File: src/rtl/master_req_sequencer.sv
// Upstream request feeder for the 3-master bus arbiter: turns per-master starts and
// beat lengths into one-cycle req/done pulses and re-requests after lost or missed grants.
module master_req_sequencer #(
  parameter int LEN_W        = 4,
  parameter int WAIT_TIMEOUT = 8,
  parameter int CNT_W        = 8
) (
  input  logic                 clk,
  input  logic                 reset,
  input  logic [2:0]           start,
  input  logic [3*LEN_W-1:0]   len,
  input  logic [1:0]           accmodule,
  output logic [2:0]           req,
  output logic [2:0]           done,
  output logic [2:0]           busy,
  output logic [2:0]           spurious_grant,
  output logic [CNT_W-1:0]     regrant_cnt
);

  localparam int TMO_W = $clog2(WAIT_TIMEOUT + 1);
  localparam int CW1   = CNT_W + 1;

  typedef enum logic [2:0] {S_IDLE, S_REQ, S_WAIT, S_XFER, S_DONE} state_t;

  state_t             r_state [3];
  logic [LEN_W-1:0]   r_len   [3];
  logic [LEN_W-1:0]   r_beat  [3];
  logic [TMO_W-1:0]   r_tmo   [3];
  logic [2:0]         r_req;
  logic [2:0]         r_done;
  logic [2:0]         r_busy;
  logic [2:0]         r_spur;
  logic [CNT_W-1:0]   r_cnt;

  logic [2:0]         w_grant;
  logic [2:0]         w_rereq;
  logic [1:0]         w_rereq_n;
  logic [CNT_W:0]     w_cnt_sum;

  // A channel re-requests when it loses the grant mid-transfer or its wait times out.
  always_comb begin
    w_grant = '0;
    w_rereq = '0;
    for (int c = 0; c < 3; c++) begin
      w_grant[c] = (accmodule == 2'(c + 1));
      w_rereq[c] = !w_grant[c] &&
                   ((r_state[c] == S_XFER) ||
                    (r_state[c] == S_WAIT && r_tmo[c] == TMO_W'(WAIT_TIMEOUT - 1)));
    end
    w_rereq_n = 2'(w_rereq[0]) + 2'(w_rereq[1]) + 2'(w_rereq[2]);
    w_cnt_sum = {1'b0, r_cnt} + CW1'(w_rereq_n);
  end

  always_ff @(posedge clk or negedge reset) begin
    if (!reset) begin
      for (int c = 0; c < 3; c++) begin
        r_state[c] <= S_IDLE;
        r_len[c]   <= '0;
        r_beat[c]  <= '0;
        r_tmo[c]   <= '0;
      end
      r_req  <= '0;
      r_done <= '0;
      r_busy <= '0;
      r_spur <= '0;
      r_cnt  <= '0;
    end else begin
      r_req  <= '0;
      r_done <= '0;
      for (int c = 0; c < 3; c++) begin
        r_spur[c] <= w_grant[c] && (r_state[c] == S_IDLE || r_state[c] == S_REQ);
        case (r_state[c])
          S_IDLE: begin
            if (start[c]) begin
              r_len[c]   <= (len[c*LEN_W +: LEN_W] == '0) ? LEN_W'(1) : len[c*LEN_W +: LEN_W];
              r_beat[c]  <= '0;
              r_state[c] <= S_REQ;
              r_req[c]   <= 1'b1;
              r_busy[c]  <= 1'b1;
            end
          end
          S_REQ: begin
            r_state[c] <= S_WAIT;
            r_tmo[c]   <= '0;
          end
          // The beat counter stops at len, so it can never wrap even for len = 2^LEN_W-1.
          S_WAIT, S_XFER: begin
            if (w_grant[c]) begin
              r_beat[c] <= r_beat[c] + LEN_W'(1);
              r_tmo[c]  <= '0;
              if (r_beat[c] + LEN_W'(1) == r_len[c]) begin
                r_state[c] <= S_DONE;
                r_done[c]  <= 1'b1;
              end else begin
                r_state[c] <= S_XFER;
              end
            end else if (w_rereq[c]) begin
              r_state[c] <= S_REQ;
              r_req[c]   <= 1'b1;
            end else begin
              r_tmo[c] <= r_tmo[c] + TMO_W'(1);
            end
          end
          S_DONE: begin
            r_state[c] <= S_IDLE;
            r_busy[c]  <= 1'b0;
          end
          default: r_state[c] <= S_IDLE;
        endcase
      end
      r_cnt <= w_cnt_sum[CNT_W] ? '1 : w_cnt_sum[CNT_W-1:0];
    end
  end

  assign req            = r_req;
  assign done           = r_done;
  assign busy           = r_busy;
  assign spurious_grant = r_spur;
  assign regrant_cnt    = r_cnt;

endmodule

File: config.mk
export PLATFORM = ihp-sg13g2
export DESIGN_NAME = master_req_sequencer
export DESIGN_NICKNAME = d
export VERILOG_FILES = /design/src/rtl/master_req_sequencer.sv
export SDC_FILE = /design/constraint.sdc
export NUM_CORES = 1
export LEC_CHECK = 0
export BUFFER_PORTS_ARGS = -buffer_cell sg13g2_buf_4
export CORE_MARGIN = 20
export CORE_UTILIZATION = 45
export DETAILED_ROUTE_END_ITERATION = 10
export PLACE_DENSITY = 0.66
export SETUP_SLACK_MARGIN = 0.3
export SYNTH_ARGS = -nofsm -noshare
export SYNTH_HDL_FRONTEND = slang
export SYNTH_SLANG_ARGS = --single-unit
File: constraint.sdc
create_clock -name clk -period 2 [get_ports clk]
set_input_delay 0.1 -clock clk [delete_from_list [all_inputs] [get_ports clk]]
set_output_delay 0.1 -clock clk [all_outputs]
set_load 0.01 [all_outputs]
==> out/qor.yml, run 1 <==
yosys:
  synth_top_area_share_pct: 54.5
  syn_area_per_cell_sq_um: 17.1
  synth-seq-area-share_pct: 54.5
  syn_inst: 341
  syn-cell-area_sq_um: 5840
  synth_warnings: 1
  synthXorXnorAreaFrac_pct: 3.48
  synth_compound_area_share_pct: 13.4
  synth_area_leaders: "dfrbpq_1 (55%), o21ai_1 (6.4%), mux2_1 (4.7%)"
  ys_ff_latch: 65
  syn-num-nets: 360
  synth.distinct_cells: 30
  yosysTopAreaCell: "dfrbpq_1"
  synth_mux_area_share_pct: 5.00
  synth_comb_area_leader: "simple AND/OR/NAND/NOR gates"
  synthSimpleGateAreaFrac_pct: 20.3
run_status:
  status: "finished with violations"
  violations: "fanout limit"
layout:
  final_util_pct: 58.0
  drive_above_1_share_pct: 14.4
  nets: 445
  stdcell_area_sq_um: 7230
  layout_common_cells: "dfrbpq_1 (63), o21ai_1 (41), inv_1 (39), buf_4 (39), nand2_1 (30)"
  final_common_cell: "dfrbpq_1"
  fillers: 661
  area_growth_pct: 23.8
  antenna_cells: 0
routing:
  dr.pass1.iters: 4
  wl_mm: 9.59
  drt_iter0_markers: 165
  vias: 2636
  wl_per_cell_microns: 21.9
  metal3_length_mm: 4.03
  drcViolationCount: 0
  via_per_inst: 6.00
  wl_metal4_microns: 110
  wl_metal2_mm: 5.45
  ant_nets: 0
die:
  row_count: 29
  io_pins: 39
  coreArea_sq_um: 12500
  tapCellCount: 0
  dieArea_sq_um: 23700
  die_y_microns: 154
  initial_utilization_pct: 46.8
  chipWidth_microns: 154
power_and_ir_drop:
  power_density_nw_per_um2: 669
  vdd_drop_max_uv: 6510
  swShare_pct: 25.6
  p_seq_share_pct: 53.8
  pwr-share-clk_pct: 20.8
  power.internal_w: 0.00360
  p_leak_nw: 375
  power_frac_comb_pct: 25.4
  p_switching_w: 0.00124
clocking:
  h-tree-depth: 4
  clk_path_buf_depth: 2
  clock_sinks: 65
  insertion_delay_ns: 0.33
  cts_buffers: 17
  cts_root_buf: "buf_4"
  clk_pin_slew_ns: 0.03
  tritoncts: "done"
min_path:
  min-delay-start: "accmodule[0]"
  hold_class: "in -> reg"
place:
  dp_hpwl_mm: 7.08
  port_buffers: 38
  gp_congestion: 0.506
  placed_area_sq_um: 6440
worst_setup_path:
  timing.critical_path.to_type: "flip-flop"
  worstSetupPathType: "reg -> reg"
  r2r_start: "r_state[7]"
  start_kind: "flip-flop"
  crit_start: "r_state[7]"
  required_ns: 2.22
  arrival_ns: 1.84
  worst-path-max-fanout: 7
global_routing:
  grt_max_degree: 17
  grt_pass1_vias: 2597
  grt_pass1_wl_mm: 15.4
  overflow: 0
  antenna_found_initial: 0
  gr-usage-all-layers_pct: 5.73
sta:
  fin_setup_tns_ns: 0
  hold_ws_ns: 0.0287
  drv_fanout: 1
  final.setup_skew_ns: 0.00935
  worst_pin_slew_ns: 0.388
  finalMaxSlewViolations: 0
  finalCritPeriodShare_pct: 80.9
  min_period_ns: 1.62
  relSlewSlack_pct: 84.5
  fmax_ghz: 0.618
  final-setup-viol-count: 0
  hold_violations: 0
  rsz0062_at_grt: "no"
flow_run:
  drv_cap: 0
==> cell type report <==
type                    count  area, sq um  area share [%]
clock buffers              17          392            5.42
multi-input cells         244         2470            34.2
clock inverters            15         81.6            1.13
inverters                  24          131            1.81
flip-flops and latches     65         3190            44.1
repair buffers             74          969            13.4
==> worst paths after layout <==
path / cells after the start / slack, ns / end
worst max-delay path: 8 / 0.38 / regrant_cnt[5]
worst min-delay path: 3 / 0.03 / spurious_grant[0]
worst max register to register: 8 / 0.38 / regrant_cnt[5]
worst min register to register: 2 / 0.28 / r_tmo[11]
max in group asynchronous: 5 / 1.00 / r_state[5]
min in group asynchronous: 2 / 0.33 / r_len[9]
==> sequential cells by signal, summed over array words and instances, names as in the netlist, 8 cells and up <==
register / cells
r_tmo: 12
r_len: 12
r_state: 9
r_beat: 12
regrant_cnt: 8
==> power by group through the flow <==
stage                     clock (W)  combinational (W)  sequential, W
after global routing        0.00108            0.00137        0.00265
after floorplan                   0           0.000839        0.00257
after CTS                   0.00102            0.00123        0.00260
after global placement            0            0.00118        0.00261
final                       0.00101            0.00123        0.00261
after detailed placement          0            0.00120        0.00262
==> worst max-delay path, cell delays in order, from the launching register on <==
cell	delay [ns]
dfrbpq_1	0.24
nor2b_1	0.15
nand2_1	0.14
nand2b_2	0.20
buf_1	0.12
o21ai_1	0.11
a221oi_1	0.20
or2_2	0.21
mux2_1	0.14
==> layer usage <==
layer	vias to the layer above	part of all wire, %	global-route usage, %
Metal5	-	0	0
Metal4	0	1.1	0
Metal3	29	42	8.75
Metal2	1194	57	14.9
Metal1	1413	-	-
==> kinds of logic (layout without fill, tap and decap cells) <==
| logic type | Yosys count | after routing |
|---|---|---|
| AND/OR/NAND/NOR | 134 | 134 |
| buffers and inverters | 32 | 130 |
| multiplexers | 16 | 16 |
| flip-flops | 65 | 65 |
| AO/OA/AOI/OAI | 80 | 80 |
| XOR/XNOR | 14 | 14 |
==> metrics by stage <==
stage	total power (W)	worst slack, ns	instances
final	0.00484	0.383	439
after global routing	0.00510	0.280	439
after CTS	0.00485	0.301	435
after detailed placement	0.00382	0.299	386
after global placement	0.00379	0.396	386
after floorplan	0.00341	0.574	341
==> Yosys cell counts <==
library cell	n
xor2_1	5
and4_1	1
xnor2_1	9
or2_2	1
nor2_1	20
and3_1	2
nor2b_1	12
nand3b_1	5
mux2_1	15
nand4_1	4
nor4_1	3
o21ai_1	41
nand3_1	16
nand2b_1	8
inv_1	24
nor3_2	1
and2_1	13
a21oi_1	20
nor3_1	11
buf_2	1
a21o_1	10
nand2_1	30
mux2_2	1
or3_2	1
a22oi_1	7
or2_1	5
or3_1	1
a221oi_1	2
dfrbpq_1	65
buf_1	7
==> timing repair <==
| item | in CTS | in global routing |
|---|---|---|
| setup buffers | 0 | 4 |
| setup endpoints to repair | 0 | 7 |
| endpoints found under the hold margin | 20 | 0 |
| hold buffers | 17 | 0 |
| resized for setup | 0 | 3 |
Power figures use the tool's default switching activity.
==> run 2: changes to the inputs <==
PLACE_DENSITY = 0.68   (was 0.66)
clock period = 1.4 ns   (was 2 ns; I/O delays follow)
==> run 2 against run 1 <==
Net effect: the run ends with fanout limit, setup timing unresolved; critical path type unchanged; sequential power is 41% higher; largest cell class unchanged; highest routed layer unchanged; clock power is 42% higher; clock skew decreased by 0.0061 ns; clock-buffer cell count stayed put; critical endpoint is now regrant_cnt[6]; flip-flop and latch count unchanged; routed wire length rose by 13%.
==> out/qor.yml, run 2 (same netlist as run 1, synthesis figures left out) <==
layout:
  antenna_cells: 0  # unchanged
  regArea_sq_um: 3210  # was 3190 sq um
  fillers: 605  # was 661
  final_common_cell: "buf_1"  # was dfrbpq_1
  drive_above_1_share_pct: 21.1  # was 14.4%
  nets: 504  # was 445
  stdcell_area_sq_um: 7870  # was 7230 sq um
  area_growth_pct: 34.7  # was 23.8%
  layout_common_cells: "buf_1 (65), dfrbpq_1 (50), o21ai_1 (41)"  # was dfrbpq_1 (63), o21ai_1 (41), inv_1 (39), buf_4 (39), nand2_1 (30)
  top_regs: "r_beat: 12 flops, r_len: 12 flops, r_tmo: 12 flops"  # unchanged
  multi_input_area_sq_um: 2560  # was 2470 sq um
routing:
  dr.pass1.iters: 4  # unchanged
  drcViolationCount: 0  # unchanged
  wl_per_cell_microns: 21.7  # was 21.9 microns
  top_layer: "Metal4"  # unchanged
  drt_iter0_markers: 144  # was 165
  vias: 2904  # was 2636
  ant_nets: 0  # unchanged
  wl_metal2_mm: 6.25  # was 5.45 mm
  wl_metal4_microns: 250  # was 110 microns
  wl_mm: 10.8  # was 9.59 mm
  metal3_length_mm: 4.31  # was 4.03 mm
  via_per_inst: 5.83  # was 6.00
sta:
  drv_fanout: 1  # unchanged
  min_period_ns: 1.41  # was 1.62 ns
  hold_ws_ns: 0.0581  # was 0.0287 ns
  finalCritPeriodShare_pct: 101  # was 80.9%
  final.setup_skew_ns: 0.00324  # was 0.00935 ns
  final-setup-viol-count: 4  # was 0
  fmax_ghz: 0.707  # was 0.618 GHz
  rsz0062_at_grt: "yes"  # was no
  hold_violations: 0  # unchanged
  worst_pin_slew_ns: 0.299  # was 0.388 ns
  finalMaxSlewViolations: 0  # unchanged
  relSlewSlack_pct: 88.1  # was 84.5%
  worst_slack_ns: -0.0147  # was 0.383 ns
die:
  die_y_microns: 154  # unchanged
  initial_utilization_pct: 46.8  # unchanged
  row_count: 29  # unchanged
  io_pins: 39  # unchanged
  tapCellCount: 0  # unchanged
  coreArea_sq_um: 12500  # unchanged
  chipWidth_microns: 154  # unchanged
  dieArea_sq_um: 23700  # unchanged
worst_setup_path:
  worst-path-max-fanout: 4  # was 7
  required_ns: 1.61  # was 2.22 ns
  start_kind: "flip-flop"  # unchanged
  timing.critical_path.to_type: "flip-flop"  # unchanged
  reg2reg_depth: 7  # was 8
  r2r_slack_ns: -0.01  # was 0.38 ns
  r2r_start: "r_tmo[6]"  # was r_state[7]
  r2r-end: "regrant_cnt[6]"  # was regrant_cnt[5]
  worstSetupPathType: "reg -> reg"  # unchanged
  arrival_ns: 1.62  # was 1.84 ns
  crit_start: "r_tmo[6]"  # was r_state[7]
  setup.worst_path.end: "regrant_cnt[6]"  # was regrant_cnt[5]
min_path:
  hold_class: "in -> reg"  # unchanged
  hold_depth: 4  # was 3
global_routing:
  grt_pass1_vias: 2810  # was 2597
  grt_pass1_wl_mm: 16.7  # was 15.4 mm
  gr-usage-all-layers_pct: 6.21  # was 5.73%
  antenna_found_initial: 0  # unchanged
  overflow: 0  # unchanged
  grt_max_degree: 17  # unchanged
clocking:
  clk_path_buf_depth: 2  # unchanged
  tritoncts: "done"  # unchanged
  clock_sinks: 65  # unchanged
  h-tree-depth: 4  # unchanged
  cts_root_buf: "buf_4"  # unchanged
  clk_pin_slew_ns: 0.03  # about the same
  insertion_delay_ns: 0.33  # about the same
  cts_buffers: 17  # unchanged
place:
  gp_congestion: 0.488  # was 0.506
  placed_area_sq_um: 6660  # was 6440 sq um
  dp_hpwl_mm: 7.34  # was 7.08 mm
  port_buffers: 38  # unchanged
  dp_slack_ns: 0.00146  # was 0.299 ns
power_and_ir_drop:
  p_leak_nw: 350  # was 375 nW
  vdd_drop_max_uv: 18600  # was 6510 uV
  total_power_w: 0.00743  # was 0.00484 W
  power_density_nw_per_um2: 944  # was 669 nW/um^2
run_status:
  violations: "fanout limit, setup timing"  # was fanout limit
  status: "finished with violations"  # unchanged
flow_run:
  drv_cap: 0  # unchanged
## run 2: cell types whose count changed in the layout (fill, tap and decap cells not counted), sizes merged
cell / delta
buf: +58
dlygate4sd3: +1
## run 2: layout make-up
cell class              count  share of cell area, %
inverters                  24                   1.66
repair buffers            133                   19.0
clock inverters            15                   1.04
clock buffers              17                   4.98
multi-input cells         244                   32.5
flip-flops and latches     65                   40.8
## run 2: worst min path at each step
stage | slack, ns | start | endpoint
after floorplan | 0.17 | reset | busy[0]
after global placement | 0.26 | r_tmo[3] | r_tmo[3]
after detailed placement | 0.26 | start[2] | busy[2]
after CTS | 0.05 | accmodule[1] | spurious_grant[2]
after global routing | 0.05 | accmodule[1] | spurious_grant[2]
final | 0.06 | accmodule[1] | spurious_grant[2]
## run 2: power breakdown
part,internal [W],total [W],switching (W)
Sequential,0.00337,0.00368,0.000306
Combinational,0.00122,0.00232,0.00110
Clock,0.000891,0.00143,0.000540
Total,0.00548,0.00743,0.00195
## run 2: layer usage
metal   vias up  track usage [%]
Metal5        -                0
Metal2     1310             17.0
Metal4        0                0
Metal3       57             8.84
Metal1     1537                -
## run 2: per-stage QoR
stage	setup TNS, ns	instances	utilization, %
floorplan	0	341	-
global placement	0	414	53.4
detailed placement	0	414	53.4
CTS	0	479	60.8
global route	-0.507	498	63.1
finish	-0.0437	498	63.1
## run 2: repair_timing
item / 4_1_cts / 5_1_grt
gates resized for setup: 15 / 30
endpoints found under the setup margin: 18 / 34
pin swaps: 10 / 16
hold buffers: 18 / 0
endpoints found under the hold margin: 20 / 0
setup buffers: 15 / 19
## run 2: critical path, stage by stage, from the launching register on
cell	delay (ns)
dfrbpq_2	0.19
nand3_1	0.10
o21ai_1	0.20
nand4_1	0.18
a21oi_1	0.11
a221oi_1	0.17
nor3_1	0.15
mux2_1	0.19
==> run 3: changes to the inputs <==
ABC_CLOCK_PERIOD_IN_PS = 1600   (was not set)
CORE_MARGIN = not set   (was 20)
PLACE_DENSITY = 0.66   (was 0.68)
clock period = 1.6 ns   (was 1.4 ns; I/O delays follow)
==> run 3 against run 2 <==
Net effect: the run ends with fanout limit unresolved; final area fell by 3.9%; clock-buffer cell count did not move; register-to-register slack better by 0.16 ns; total power decreased by 16%; combinational power decreased by 25%; critical endpoint is now regrant_cnt[5]; sequential share of layout area rose by 1.5 points; non-clock buffer count down 18; worst hold slack lost 0.032 ns.
==> out/qor.yml, run 3 (same netlist as run 1, synthesis figures left out) <==
layout:
  top_regs: "r_beat: 12 flops, r_len: 12 flops, r_tmo: 12 flops"  # unchanged
  layout_common_cells: "buf_1 (58), dfrbpq_1 (55), o21ai_1 (41)"  # was buf_1 (65), dfrbpq_1 (50), o21ai_1 (41)
  drive_above_1_share_pct: 17.1  # was 21.1%
  antenna_cells: 0  # unchanged
  final_util_pct: 60.9  # was 63.1%
  nets: 486  # was 504
  final_common_cell: "buf_1"  # unchanged
  area_growth_pct: 29.5  # was 34.7%
routing:
  via_per_inst: 5.81  # was 5.83
  ant_nets: 0  # unchanged
  drcViolationCount: 0  # unchanged
  drt_iter0_markers: 93  # was 144
  vias: 2789  # was 2904
  wl_mm: 9.98  # was 10.8 mm
  dr.pass1.iters: 4  # unchanged
  wl_per_cell_microns: 20.8  # was 21.7 microns
clocking:
  h-tree-depth: 4  # unchanged
  clk_path_buf_depth: 2  # unchanged
  cts_root_buf: "buf_4"  # unchanged
  insertion_delay_ns: 0.32  # was 0.33 ns
  cts_buffers: 17  # unchanged
  tritoncts: "done"  # unchanged
  clock_sinks: 65  # unchanged
  clk_pin_slew_ns: 0.03  # about the same
sta:
  finalMaxSlewViolations: 0  # unchanged
  final.setup_skew_ns: 0.00322  # was 0.00324 ns
  hold_ws_ns: 0.0265  # was 0.0581 ns
  drv_fanout: 1  # unchanged
  rsz0062_at_grt: "yes"  # unchanged
  fin_setup_tns_ns: 0  # was -0.0437 ns
  final-setup-viol-count: 0  # was 4
  worst_slack_ns: 0.141  # was -0.0147 ns
  finalCritPeriodShare_pct: 91.2  # was 101%
  worst_pin_slew_ns: 0.325  # was 0.299 ns
  fmax_ghz: 0.685  # was 0.707 GHz
  relSlewSlack_pct: 87.0  # was 88.1%
  hold_violations: 0  # unchanged
  min_period_ns: 1.46  # was 1.41 ns
run_status:
  violations: "fanout limit"  # was fanout limit, setup timing
  status: "finished with violations"  # unchanged
flow_run:
  drv_cap: 0  # unchanged
worst_setup_path:
  r2r_start: "r_tmo[4]"  # was r_tmo[6]
  r2r-end: "regrant_cnt[5]"  # was regrant_cnt[6]
  reg2reg_depth: 7  # unchanged
  required_ns: 1.81  # was 1.61 ns
  worstSetupPathType: "reg -> reg"  # unchanged
  arrival_ns: 1.67  # was 1.62 ns
  timing.critical_path.to_type: "flip-flop"  # unchanged
  r2r_slack_ns: 0.14  # was -0.01 ns
  start_kind: "flip-flop"  # unchanged
  worst-path-max-fanout: 5  # was 4
die:
  coreArea_sq_um: 12400  # was 12500 sq um
  tapCellCount: 0  # unchanged
  dieArea_sq_um: 22200  # was 23700 sq um
  die_y_microns: 149  # was 154 microns
  initial_utilization_pct: 47.0  # was 46.8%
  io_pins: 39  # unchanged
  row_count: 29  # unchanged
  chipWidth_microns: 149  # was 154 microns
min_path:
  whs_endpoint: "spurious_grant[1]"  # was spurious_grant[2]
  hold_class: "in -> reg"  # unchanged
  min-delay-start: "accmodule[0]"  # was accmodule[1]
  hold_depth: 3  # was 4
global_routing:
  grt_max_degree: 17  # unchanged
  gr-usage-all-layers_pct: 6.48  # was 6.21%
  grt_pass1_wl_mm: 16.5  # was 16.7 mm
  overflow: 0  # unchanged
  antenna_found_initial: 0  # unchanged
  grt_pass1_vias: 2906  # was 2810
power_and_ir_drop:
  pwr-share-clk_pct: 20.2  # was 19.3%
  vdd_drop_max_uv: 12000  # was 18600 uV
  p_leak_nw: 357  # was 350 nW
  power_density_nw_per_um2: 822  # was 944 nW/um^2
  p_seq_share_pct: 51.8  # was 49.5%
  swShare_pct: 25.8  # was 26.2%
  power.internal_w: 0.00462  # was 0.00548 W
  power_frac_comb_pct: 28.0  # was 31.3%
  p_switching_w: 0.00160  # was 0.00195 W
place:
  port_buffers: 38  # unchanged
  dp_hpwl_mm: 6.98  # was 7.34 mm
  dp_slack_ns: 0.0752  # was 0.00146 ns
  gp_congestion: 0.484  # was 0.488
## run 3: cell types whose count changed in the layout (fill, tap and decap cells not counted), sizes merged
cell,delta
buf,-16
dlygate4sd3,-2
## run 3: per-stage QoR
stage | instances | power, W | instance area (sq um)
3_3_place_gp | 395 | 0.00476 | 6520
4_1_cts | 474 | 0.00621 | 7500
5_1_grt | 480 | 0.00658 | 7570
6_report | 480 | 0.00622 | 7570
3_5_place_dp | 395 | 0.00480 | 6520
2_1_floorplan | 341 | 0.00427 | 5850
## run 3: worst max-delay path, cell delays in order, from the launching register on
cell      delay, ns
dfrbpq_2       0.18
nand3_1        0.12
o21ai_1        0.23
nand4_1        0.19
a21oi_1        0.11
a221oi_1       0.17
or2_2          0.20
mux2_1         0.14
## run 3: timing repair
item / in CTS / in global routing
setup buffers: 31 / 6
hold buffers: 16 / 0
gates resized for setup: 12 / 8
endpoints found under the setup margin: 8 / 17
pin swaps: 10 / 12
hold endpoints to repair: 18 / 0
## run 3: metal layers
layer	GRT usage, %	wire length, microns
Metal4	0.166	366
Metal2	15.9	5220
Metal5	0	18
Metal3	10.4	4370
## run 3: worst max path at each step
stage / slack [ns] / cells after the start / endpoint / startpoint
6_report: 0.14 / 7 / regrant_cnt[5] / r_tmo[4]
5_1_grt: 0.04 / 7 / regrant_cnt[5] / r_tmo[4]
4_1_cts: 0.24 / 7 / regrant_cnt[5] / r_tmo[1]
3_5_place_dp: 0.08 / 7 / regrant_cnt[5] / r_state[1]
3_3_place_gp: 0.13 / 7 / regrant_cnt[5] / r_tmo[8]
2_1_floorplan: 0.23 / 7 / regrant_cnt[5] / r_tmo[4]
## run 3: area by class of cell
| type | count | area, sq um |
|---|---|---|
| Multi-Input combinational cell | 244 | 2500 |
| Clock inverter | 15 | 81.6 |
| Clock buffer | 17 | 392 |
| Inverter | 24 | 131 |
| Sequential cell | 65 | 3200 |
| Fill cell | 635 | 4850 |
| Timing Repair Buffer | 115 | 1260 |
## run 3: power by group through the flow
stage / combinational, W / sequential, W / clock [W]
finish: 0.00174 / 0.00322 / 0.00126
floorplan: 0.00105 / 0.00322 / 0
detailed placement: 0.00154 / 0.00326 / 0
global placement: 0.00152 / 0.00325 / 0
CTS: 0.00170 / 0.00322 / 0.00129
global route: 0.00194 / 0.00328 / 0.00136
